**src/rtl/output_signature_collector_if.sv**
```systemverilog
// Handshake and result bundle shared between a kernel harness and the
// output signature collector. The harness side (master) drives the kernel
// control and reduced-data beats. The collector side (slave) returns the
// latched signature, beat count and status.
interface output_signature_collector_if #(
  parameter int SIG_WIDTH = 16,
  parameter int CNT_WIDTH = 16
);
  logic                 ap_start;
  logic                 ap_done;
  logic [3:0]           data_in;
  logic                 data_valid;
  logic [SIG_WIDTH-1:0] sig_out;
  logic [CNT_WIDTH-1:0] beat_count_out;
  logic                 sig_valid;
  logic [7:0]           run_count;
  logic                 busy;
  logic                 overflow;

  modport master (
    output ap_start, ap_done, data_in, data_valid,
    input  sig_out, beat_count_out, sig_valid, run_count, busy, overflow
  );

  modport slave (
    input  ap_start, ap_done, data_in, data_valid,
    output sig_out, beat_count_out, sig_valid, run_count, busy, overflow
  );
endinterface

```
**src/rtl/output_signature_collector.sv**
```systemverilog
// Output signature collector.
// Folds every valid 4-bit beat of a kernel run into a rotate/XOR signature.
// A run starts at ap_start. Beats keep being accepted for DRAIN_CYCLES cycles
// after ap_done, so that data still in flight in the output-reduction
// pipeline is included. After that window the signature, beat count and
// saturation flag are latched for software, and sig_valid pulses once.
module output_signature_collector #(
  parameter int                   SIG_WIDTH    = 16,
  parameter int                   CNT_WIDTH    = 16,
  parameter int                   DRAIN_CYCLES = 4,
  parameter logic [SIG_WIDTH-1:0] SIG_SEED     = '0
) (
  input logic                     ap_clk,
  input logic                     ap_rst,
  output_signature_collector_if.slave bus
);

  localparam int DW = $clog2(DRAIN_CYCLES + 1);

  typedef enum logic [1:0] {IDLE, COLLECT, DRAIN, DONE} state_t;

  state_t               state;
  logic [SIG_WIDTH-1:0] sig;
  logic [SIG_WIDTH-1:0] sig_next;
  logic [CNT_WIDTH-1:0] cnt;
  logic [CNT_WIDTH-1:0] cnt_next;
  logic                 ovf;
  logic                 ovf_next;
  logic [DW-1:0]        drain_cnt;
  logic                 accept;

  logic [SIG_WIDTH-1:0] sig_out_q;
  logic [CNT_WIDTH-1:0] beat_count_q;
  logic                 overflow_q;
  logic                 sig_valid_q;
  logic [7:0]           run_count_q;

  // Next signature/count values if the current beat is accepted; these feed
  // both the running registers and the result latch on the final drain cycle
  always_comb begin
    accept   = bus.data_valid && ((state == COLLECT) || (state == DRAIN));
    sig_next = sig;
    cnt_next = cnt;
    ovf_next = ovf;
    if (accept) begin
      sig_next = {sig[SIG_WIDTH-2:0], sig[SIG_WIDTH-1]} ^
                 {{(SIG_WIDTH-4){1'b0}}, bus.data_in};
      if (&cnt) begin
        ovf_next = 1'b1;
      end else begin
        cnt_next = cnt + 1'b1;
      end
    end
  end

  // Run-control FSM with the accumulators and the latched result registers
  always_ff @(posedge ap_clk) begin
    if (ap_rst) begin
      state        <= IDLE;
      sig          <= '0;
      cnt          <= '0;
      ovf          <= 1'b0;
      drain_cnt    <= '0;
      sig_out_q    <= '0;
      beat_count_q <= '0;
      overflow_q   <= 1'b0;
      sig_valid_q  <= 1'b0;
      run_count_q  <= 8'd0;
    end else begin
      sig_valid_q <= 1'b0;
      case (state)
        IDLE: begin
          if (bus.ap_start) begin
            sig       <= SIG_SEED;
            cnt       <= '0;
            ovf       <= 1'b0;
            drain_cnt <= '0;
            state     <= COLLECT;
          end
        end
        COLLECT: begin
          sig <= sig_next;
          cnt <= cnt_next;
          ovf <= ovf_next;
          if (bus.ap_done) begin
            drain_cnt <= DW'(DRAIN_CYCLES);
            state     <= DRAIN;
          end
        end
        DRAIN: begin
          sig       <= sig_next;
          cnt       <= cnt_next;
          ovf       <= ovf_next;
          drain_cnt <= drain_cnt - 1'b1;
          if (drain_cnt == DW'(1)) begin
            sig_out_q    <= sig_next;
            beat_count_q <= cnt_next;
            overflow_q   <= ovf_next;
            run_count_q  <= run_count_q + 8'd1;
            sig_valid_q  <= 1'b1;
            state        <= DONE;
          end
        end
        DONE: begin
          if (bus.ap_start) begin
            sig       <= SIG_SEED;
            cnt       <= '0;
            ovf       <= 1'b0;
            drain_cnt <= '0;
            state     <= COLLECT;
          end else begin
            state <= IDLE;
          end
        end
        default: state <= IDLE;
      endcase
    end
  end

  assign bus.sig_out        = sig_out_q;
  assign bus.beat_count_out = beat_count_q;
  assign bus.overflow       = overflow_q;
  assign bus.sig_valid      = sig_valid_q;
  assign bus.run_count      = run_count_q;
  assign bus.busy           = (state == COLLECT) || (state == DRAIN);

endmodule

```
**src/flat_wrapper.sv**
```systemverilog
// flat-port wrapper written by rule: the top's interface ports become plain ports
module output_signature_collector_flat 
#(
  parameter int                   SIG_WIDTH    = 16,
  parameter int                   CNT_WIDTH    = 16,
  parameter int                   DRAIN_CYCLES = 4,
  parameter logic [SIG_WIDTH-1:0] SIG_SEED     = '0
)
  (ap_clk, ap_rst, bus_ap_start, bus_ap_done, bus_data_in, bus_data_valid, bus_sig_out, bus_beat_count_out, bus_sig_valid, bus_run_count, bus_busy, bus_overflow);
  output_signature_collector_if #(.SIG_WIDTH(SIG_WIDTH), .CNT_WIDTH(CNT_WIDTH)) bus_i ();
  input logic ap_clk;
  input logic ap_rst;
  input wire logic [$bits(bus_i.ap_start)-1:0] bus_ap_start;
  input wire logic [$bits(bus_i.ap_done)-1:0] bus_ap_done;
  input wire logic [$bits(bus_i.data_in)-1:0] bus_data_in;
  input wire logic [$bits(bus_i.data_valid)-1:0] bus_data_valid;
  output wire logic [$bits(bus_i.sig_out)-1:0] bus_sig_out;
  output wire logic [$bits(bus_i.beat_count_out)-1:0] bus_beat_count_out;
  output wire logic [$bits(bus_i.sig_valid)-1:0] bus_sig_valid;
  output wire logic [$bits(bus_i.run_count)-1:0] bus_run_count;
  output wire logic [$bits(bus_i.busy)-1:0] bus_busy;
  output wire logic [$bits(bus_i.overflow)-1:0] bus_overflow;
  assign bus_i.ap_start = bus_ap_start;
  assign bus_i.ap_done = bus_ap_done;
  assign bus_i.data_in = bus_data_in;
  assign bus_i.data_valid = bus_data_valid;
  assign bus_sig_out = bus_i.sig_out;
  assign bus_beat_count_out = bus_i.beat_count_out;
  assign bus_sig_valid = bus_i.sig_valid;
  assign bus_run_count = bus_i.run_count;
  assign bus_busy = bus_i.busy;
  assign bus_overflow = bus_i.overflow;
  output_signature_collector #(.SIG_WIDTH(SIG_WIDTH), .CNT_WIDTH(CNT_WIDTH), .DRAIN_CYCLES(DRAIN_CYCLES), .SIG_SEED(SIG_SEED)) u_core (.ap_clk(ap_clk), .ap_rst(ap_rst), .bus(bus_i));
endmodule
```
**config.mk**
```make
export PLATFORM = ihp-sg13g2
export DESIGN_NAME = output_signature_collector_flat
export DESIGN_NICKNAME = d
export VERILOG_FILES = /design/src/rtl/output_signature_collector_if.sv /design/src/rtl/output_signature_collector.sv /design/src/flat_wrapper.sv
export SDC_FILE = /design/constraint.sdc
export NUM_CORES = 1
export LEC_CHECK = 0
export BUFFER_PORTS_ARGS = -buffer_cell sg13g2_buf_2
export CAP_MARGIN = 20
export CORE_ASPECT_RATIO = 1.5
export CORE_MARGIN = 18
export CORE_UTILIZATION = 40
export CTS_CLUSTER_SIZE = 4
export DETAILED_ROUTE_END_ITERATION = 8
export GPL_ROUTABILITY_DRIVEN = 0
export GPL_TIMING_DRIVEN = 0
export PLACE_DENSITY = 0.57
export RECOVER_POWER = 50
export SLEW_MARGIN = 20
export SYNTH_ARGS = -nofsm -noshare
export SYNTH_HDL_FRONTEND = slang
export SYNTH_SLANG_ARGS = --single-unit
```
**constraint.sdc**
```tcl
create_clock -name ap_clk -period 2.3 [get_ports ap_clk]
set_input_delay 0.115 -clock ap_clk [delete_from_list [all_inputs] [get_ports ap_clk]]
set_output_delay 0.115 -clock ap_clk [all_outputs]
set_load 0.01 [all_outputs]
```
# [Word level (Yosys, flattened, before mapping)]
# Index checks and enable logic that the tools add are counted.
[word_totals] elab_cells=52 inputBits=9 ff_bits=80 out_inout_bits=43
[op_classes] bitwise=2 n_addsub=3 reduce_logical=10 eq_ne=8 mux=19
[ops] op="two-way mux 16 bit" count=4
[ops] op="one-hot mux 16 bit (2 select lines)" count=2
[ops] op="adder 16 x 1 -> 16 bit, second input constant" count=1
[ops] op="AND reduction 16 bit" count=1
[ops] op="XOR 16 x 4 -> 16 bit" count=1
[ops] op="one-hot mux 3 bit (3 select lines)" count=1
[ops] op="adder 8 x 1 -> 8 bit, second input constant" count=1
[ops] op="one-hot mux 2 bit (4 select lines)" count=1
[ops] op="two-way mux 2 bit" count=3
[ops] op="two-way mux 3 bit" count=2
[ops] op="!= test 2 bit, second input constant" count=3
[ops] op="OR reduction 2 bit" count=3
[ops] op="two-way mux 1 bit" count=5
[ops] op="== test 2 bit, second input constant" count=2
[ops] op="AND reduction 2 bit" count=2
[ops] op="== test 3 x 1 -> 1 bit, second input constant" count=1
[ops] op="AND reduction 3 bit" count=1
[ops] op="subtractor 3 x 1 -> 3 bit, second input constant" count=1
[ops] op="== test 2 x 1 -> 1 bit, second input constant" count=1
[ops] op="logical NOT 2 bit" count=1
[ops] op="!= test 2 x 1 -> 1 bit, second input constant" count=1
[ops] op="one-hot mux 1 bit (2 select lines)" count=1
[ops] op="logical AND 1 bit" count=1
[ops] op="logical OR 1 bit" count=1
[ops] op="NOT 1 bit" count=1

# [Logic depth before layout (Yosys ltp)]
# Gate-level depths: netlist (run 1).
[logic_depth] depth_word=5 depth_mapped=10 depth_no_buf=6

# [Worst setup path after synthesis (run 1)]
# No wires, ideal clock.
[synth_timing] path_kind="register -> register" from="reg u_core.state[1]" to="reg u_core.beat_count_q[3] (netlist: u_core.bus.beat_count_out[3])" setup_time_ns=0.126 path_buffers=3 stages_incl_launch_ff=10 arrival_ns=1.135 path_slack_ns=1.039 required_ns=2.174 period_less_slack_ns=1.261 path_cell_list="dfrbpq_1 -> buf_8 -> xnor2_1 -> inv_4 -> buf_8 -> nand3_1 -> nor2b_2 -> buf_8 -> nor3_1 -> nor3_2"
[synth_via] elab_chain_len=4 elab_cells_between_ends=6 classes_between="eq/ne (2); mux (1); reduce/logical (3)"
[synth_rtl] item="start: declaration" line_no="output_signature_collector.sv:22" rtl="state_t state;"
[synth_rtl] item="start signal: assignment" line_no="output_signature_collector.sv:59" rtl="state <= IDLE;"
[synth_rtl] item="start signal: assignment" line_no="output_signature_collector.sv:78" rtl="state <= COLLECT;"
[synth_rtl] item="start signal: assignment" line_no="output_signature_collector.sv:87" rtl="state <= DRAIN;"
[synth_rtl] item="== test 2 x 1 -> 1 bit / == test 2 bit (equally long branches)"
[synth_rtl] item="logical OR 1 bit *"
[synth_rtl] item="named net bus_busy" line_no="flat_wrapper.sv:21" rtl="output wire logic [$bits(bus_i.busy)-1:0] bus_busy;"
[synth_rtl] item="logical AND 1 bit *" line_no="output_signature_collector.sv:41" rtl="accept = bus.data_valid && ((state == COLLECT) || (state == DRAIN));"
[synth_rtl] item="two-way mux 16 bit *" line_no="output_signature_collector.sv:45" rtl="if (accept) begin"
[synth_rtl] item="end signal: assignment" line_no="output_signature_collector.sv:97" rtl="beat_count_q <= cnt_next;"
[synth_rtl] item="end: declaration" line_no="output_signature_collector.sv:33" rtl="logic [CNT_WIDTH-1:0] beat_count_q;"
# The timed path passes the listed nets; every way through them passes the cells marked *.
# A chain may end at the register's enable or synchronous reset.

# [Worst setup path in the final report (run 1)]
[layout_timing] from="reg u_core.state[0]" to="reg u_core.sig[8]"
[layout_via] elab_chain_len=5 elab_cells_between_ends=11 classes_between="eq/ne (4); mux (2); reduce/logical (5)"
[layout_rtl] item="== test 2 x 1 -> 1 bit / == test 2 bit (equally long branches)" line_no="output_signature_collector.sv:41, output_signature_collector.sv:71"
[layout_rtl] item="logical OR 1 bit" line_no="output_signature_collector.sv:41"
[layout_rtl] item="logical AND 1 bit" line_no="output_signature_collector.sv:41"
[layout_rtl] item="two-way mux 16 bit" line_no="output_signature_collector.sv:45"
[layout_rtl] item="one-hot mux 16 bit (2 select lines)" line_no="output_signature_collector.sv:71" rtl="case (state)"
[layout_rtl] item="end signal: assignment" line_no="output_signature_collector.sv:82" rtl="sig <= sig_next;"
[layout_rtl] item="end signal: assignment" line_no="output_signature_collector.sv:91" rtl="sig <= sig_next;"
[layout_rtl] item="end: declaration" line_no="output_signature_collector.sv:23" rtl="logic [SIG_WIDTH-1:0] sig;"
# Parallel ways exist; a longest one is shown, timed or not.

==> metrics, run 1 <==
Worst slew margin 0.823; Die Ht slightly above 200 um; CP Cell Sequence buf_8 > xnor2_1 > inv_4 > buf_1 > buf_1 > nand2_1 > buf_4 > buf_1 > nor2_2 > buf_4 > buf_1 > a22oi_1 > inv_1; overall power 0.00354 W; vias per cell around 5.7; FF-to-FF End u_core.sig[8]; Final Cycle Share 0.888; share of cells above drive strength 1 0.0747; vias about 3600; sequential share of the synthesized area 0.516; Slew @ Worst Pin roughly 0.45 ns; library cells used by synthesis 35; status complete, but fails checks; synthesis-to-finish area growth 24.2%; HP Class in2reg; Final Setup Violations 0; Max Slew Vio Count 0; Fin Setup TNS 0 ns; io pins 52; Bufs and invs on worst path 9; total CTS buffers 17; Die ar. about 30000 um^2; htree depth 4; top cells by area, synth dfrbpq_1 52%, nor2_1 6.0%, o21ai_1 4.4%, a21oi_1 3.2%, mux2_1 3.1%; WL/cell between 20 and 25 um; Clock Path Buffers 2; CP Data Required Time around 2.5 ns; Gate Count Post-Synth 460; PwrDens roughly 380 nW/um^2; Total GRT Usage 0.0730; total core area 18600 um^2; Top delay family on crit path buffers and inverters; post-route cell area ~9400 um^2; Yosys top cell by area dfrbpq_1; hold path depth 3; area of the mapped netlist 7600 um^2; Initial DRT Pass Iterations 4; initial antenna violation count 0; postcts setup bufs 0; drt drc 0; RSZ-0062 raised after global routing false; largest stage delay on the critical path 0.27 ns; Peak VDD IR ~5 mV; leakage roughly 610 nW; #FFs+latches synth 80; r2r worst-path depth 13; Initial Utilization 0.408; cell row count 44; ANT nets after route 0; clock transition at the registers of the reported paths around 0.03 ns; detailed placement HPWL roughly 12000 um; grt ovf 0; syn avg cell area about 17 um^2; Max FO, Critical Path 8; area share of the largest cell type after synthesis 0.516; R2R setup slack approximately 0.26 ns; clock skew 0.00441 ns; number of max-cap violations 0; first-pass GRT wire length 24300 um; Final Hold Vio Count 0; clk sinks 80; hold_ws around 0.034 ns; max-fanout violation count 1; WP data arrival 2.22 ns; post-CTS sizing 0; Initial DRC Count roughly 200; placed cell area 8790 um^2; insertion delay to the later sink of the worst-skew pair 0.29 ns; crit path time final just over 2 ns; Hold Path End u_core.state[1]; vias in the first global route 3622; CP dominant cell by count buf_1; PortBufs 48; Hold Path Origin bus_ap_done; yosys synthesis warning count 1; largest net degree at the start of global routing 17; nets@finish 640; crit end category flip-flop; clock root buffer buf_8; Critical Path Stages 13; final core occ 0.507; Worst Setup Start Kind flip-flop; Max Clk Rate slightly below 500 MHz; critical path class reg2reg; worst r2r src u_core.state[0]; # Taps 0; failing checks fanout limit; die width 149 um; CTS tree done; CP max-delay cell xnor2_1; Hold-fix buffers, CTS 0; # diodes 0; WL final 15500 um
[cell families after synthesis]
kind of cell	after synthesis	share of synthesized area
AND/OR/NAND/NOR	186	0.220
flip-flops	80	0.516
other	1	0.000955
multiplexers	13	0.0311
AO/OA/AOI/OAI	92	0.122
XOR/XNOR	20	0.0382
buffers and inverters	68	0.0717
[worst max-delay path by stage]
stage / slack, ns / startpoint / end
floorplan: 1.04 / u_core.state[1] / u_core.bus.beat_count_out[3]
global placement: 0.81 / u_core.state[1] / u_core.bus.beat_count_out[13]
detailed placement: 0.29 / u_core.state[0] / u_core.sig[5]
CTS: 0.27 / u_core.state[0] / u_core.sig[7]
global route: 0.07 / u_core.state[0] / u_core.sig[7]
finish: 0.26 / u_core.state[0] / u_core.sig[8]
[routing by layer]
metal | vias to the layer above | global-route usage | wire length [um] | part of all wire
Metal5 | - | 0 | 18 | 0.0012
Metal4 | 2 | 0.00374 | 638 | 0.041
Metal3 | 66 | 0.0979 | 5860 | 0.38
Metal2 | 1583 | 0.202 | 8990 | 0.58
Metal1 | 1909 | - | - | -
[worst reg2reg max path, stage by stage (launching register included)]
cell and delay (ns):
dfrbpq_1 0.18, buf_8 0.09, xnor2_1 0.27, inv_4 0.06, buf_1 0.10, buf_1 0.17, nand2_1 0.13, buf_4 0.11
buf_1 0.19, nor2_2 0.15, buf_4 0.14, buf_1 0.18, a22oi_1 0.12, inv_1 0.05
[flip-flops by register name (all words and copies together) (netlist names)]
name	count
u_core.bus.beat_count_out	16
u_core.bus.sig_out	16
u_core.state	2
u_core.ovf	1
u_core.sig	16
u_core.cnt	16
u_core.bus.overflow	1
u_core.bus.sig_valid	1
u_core.bus.run_count	8
u_core.drain_cnt	3
[layout by cell type, fill, tap and decap left out, drive strengths merged]
cell type / netlist / layout
nor2: 65 / 65
o21ai: 37 / 37
or2: 4 / 4
nor2b: 7 / 7
a221oi: 9 / 9
buf: 37 / 127
nor4: 9 / 9
and2: 7 / 7
tiehi: 1 / 80
and3: 2 / 2
nand3: 12 / 12
nand2b: 5 / 5
xnor2: 16 / 16
a21o: 2 / 2
a22oi: 15 / 15
xor2: 4 / 4
a21oi: 29 / 29
nand3b: 4 / 4
and4: 5 / 5
mux2: 13 / 13
or3: 4 / 4
nand2: 27 / 27
nor3: 26 / 26
inv: 31 / 31
nand4: 9 / 9
dfrbpq: 80 / 80
[area by class of cell]
cell class	instances	area, um^2
plain buffers	37	354
clock buffers	17	749
fillers	1120	9170
inverters	31	174
multi-input cells	311	3120
flip-flops and latches	80	3920
tie cells	80	581
repair buffers	73	541
[cell usage after synthesis, drive strengths merged]
cell type / number
a21o: 2
a21oi: 29
a221oi: 9
a22oi: 15
and2: 7
and3: 2
and4: 5
buf: 37
dfrbpq: 80
inv: 31
mux2: 13
nand2: 27
nand2b: 5
nand3: 12
nand3b: 4
nand4: 9
nor2: 65
nor2b: 7
nor3: 26
nor4: 9
o21ai: 37
or2: 4
or3: 4
tiehi: 1
xnor2: 16
xor2: 4
[through the flow]
step                worst slack, ns  instances
floorplan                      1.04        539
global placement              0.811        587
detailed placement            0.287        612
CTS                           0.271        629
global route                 0.0712        629
finish                        0.258        629
[report_power, final]
| group | switching, W | internal (W) | total (W) |
|---|---|---|---|
| clock | 0.000439 | 0.00104 | 0.00148 |
| sequential | 0.00000406 | 0.00190 | 0.00190 |
| combinational | 0.000103 | 0.0000558 | 0.000159 |
| total | 0.000546 | 0.00299 | 0.00354 |
Note: power is estimated with default switching activity, not from simulation.
==> inputs of run 2 (changes only) <==
Settings changed: CORE_ASPECT_RATIO 1.5 to 0.6.
Clock period 2.3 ns to 2.05 ns, I/O delays scaled along.
==> metrics, run 2 (synthesis results as in run 1) <==
commonest non-fill, non-tap cell in the layout buf_1; die width 214 um (+44%); critical path class reg2reg; post-route cell area 9450 um^2 (+0.17%); total CTS buffers 17 (unchanged); Total GRT Usage 0.0734 (+0.000415); synthesis-to-finish area growth 24.4%; RSZ-0062 raised after global routing false; Setup crit start u_core.state[0]; hold path depth 3 (unchanged); most frequent cells in the layout 91 x buf_1, 80 x dfrbpq_1, 80 x tiehi; vias in the first global route 3756 (+3.7%); r2r worst-path depth 13 (unchanged); FF-to-FF End u_core.sig[6]; io pins 52 (unchanged); leakage 632 nW (+3.5%); Hold-fix buffers, CTS 0 (unchanged); Max Clk Rate 533 MHz (+8.9%); WL/cell 25.1 um (+1.8%); PwrDens 421 nW/um^2 (+12%); CP Data Required Time 2.23 ns (-0.25 ns); cell row count 28 (-36%); PortBufs 48 (unchanged); CTS tree done; Routed Metal2 length 7220 um (-20%); Max FO, Critical Path 8 (unchanged); Slew @ Worst Pin 0.470 ns (+0.0247 ns); R2R setup slack 0.18 ns (-0.08 ns); Initial Utilization 0.404 (-0.00426); routed wl Metal4 248 um (-61%); Peak VDD IR 4.08 mV (-18%); largest net degree at the start of global routing 17 (unchanged); Metal3 WL post-DR 8300 um (+42%); Final Cycle Share 0.914 (+0.0265); max-fanout violation count 1 (unchanged); Max Slew Vio Count 0 (unchanged); initial antenna violation count 0 (unchanged); first-pass GRT wire length 24900 um (+2.3%); failing checks fanout limit; WL final 15800 um (+1.9%); crit path time final 1.87 ns (-0.168 ns); total core area 18800 um^2 (+1.1%); Clock Path Buffers 2 (unchanged); clock skew 0.00943 ns (+0.00502 ns); drt drc 0 (unchanged); worst r2r src u_core.state[0]; placed cell area 8790 um^2 (unchanged); crit end category flip-flop; insertion delay to the later sink of the worst-skew pair 0.30 ns (about the same); Die ar. 30500 um^2 (+0.40%); number of max-cap violations 0 (unchanged); # Taps 0 (unchanged); vias 3562 (+0.056%); vias per cell 5.65 (-0.10%); nets@finish 641 (+0.16%); Worst setup endpoint u_core.sig[6]; Worst slew margin 0.813 (-0.00985); dpl ws -0.0199 ns (-0.307 ns); HP Class in2reg; Die Ht 143 um (-30%); top sig layer Metal5; htree depth 4 (unchanged); Initial DRC Count 134 (-32%); clk sinks 80 (unchanged); Final Hold Vio Count 0 (unchanged); WP data arrival 2.06 ns (-0.16 ns); share of cells above drive strength 1 0.0746 (-0.000119); status complete, but fails checks; final worst setup slack 0.176 ns (-0.0823 ns); Initial DRT Pass Iterations 4 (unchanged); # diodes 0 (unchanged); detailed placement HPWL 12500 um (+2.1%); ANT nets after route 0 (unchanged); Worst Setup Start Kind flip-flop; Final Setup Violations 0 (unchanged); clock transition at the registers of the reported paths 0.03 ns (about the same); clock root buffer buf_8; grt ovf 0 (unchanged)
-- run 2: cell types whose count changed in the layout (fill, tap and decap cells not counted), sizes merged --
cell,previous run,this run
buf,127,128
-- run 2: repair_timing --
action,in CTS,in global routing
endpoints found under the setup margin,7,8
setup buffers,1,0
gates cloned,0,0
resized for setup,0,1
pin swaps,1,0
-- run 2: metrics by stage --
stage	TNS, ns	hold slack [ns]	instances	power [W]	utilization
finish	0	0.0458	630	0.00398	0.503
global route	0	0.0611	630	0.00410	0.503
CTS	0	0.0375	630	0.00401	0.508
detailed placement	-0.0876	0.291	612	0.00234	0.467
global placement	0	0.285	587	0.00232	0.458
floorplan	0	0.231	539	0.00228	-
-- run 2: where the power goes --
| group | switching (W) | internal [W] |
|---|---|---|
| Sequential | 0.00000448 | 0.00213 |
| Combinational | 0.000118 | 0.0000660 |
| Clock | 0.000498 | 0.00117 |
| Total | 0.000620 | 0.00336 |
-- run 2: worst min-delay path by stage --
stage | start | end
final | bus_ap_done | u_core.state[1]
after floorplan | bus_ap_done | u_core.state[1]
after global placement | u_core.bus.sig_out[0] | u_core.bus.sig_out[0]
after global routing | bus_ap_done | u_core.state[1]
after CTS | bus_ap_done | u_core.state[1]
after detailed placement | u_core.bus.sig_out[3] | u_core.bus.sig_out[3]
-- run 2: per-layer routing --
metal   up-vias  GRT usage
Metal4        6   0.000898
Metal5        -   0.000575
Metal1     1899          -
Metal2     1588      0.158
Metal3       69      0.136
-- run 2: layout make-up --
| class | instances | area [um^2] |
|---|---|---|
| multi-input cells | 311 | 3120 |
| clock buffers | 17 | 749 |
| tie cells | 80 | 581 |
| plain buffers | 37 | 363 |
| repair buffers | 74 | 548 |
| fillers | 1101 | 9350 |
| inverters | 31 | 174 |
| flip-flops and latches | 80 | 3920 |
-- run 2: worst max-delay path: stages, from the launching register on --
cell and delay, ns:
dfrbpq_1 0.18, buf_8 0.08, xnor2_1 0.16, inv_4 0.06
buf_8 0.08, buf_1 0.16, nand2_1 0.14, buf_1 0.13
buf_2 0.16, nor2_2 0.13, buf_4 0.14, buf_1 0.18
a22oi_1 0.12, inv_1 0.04
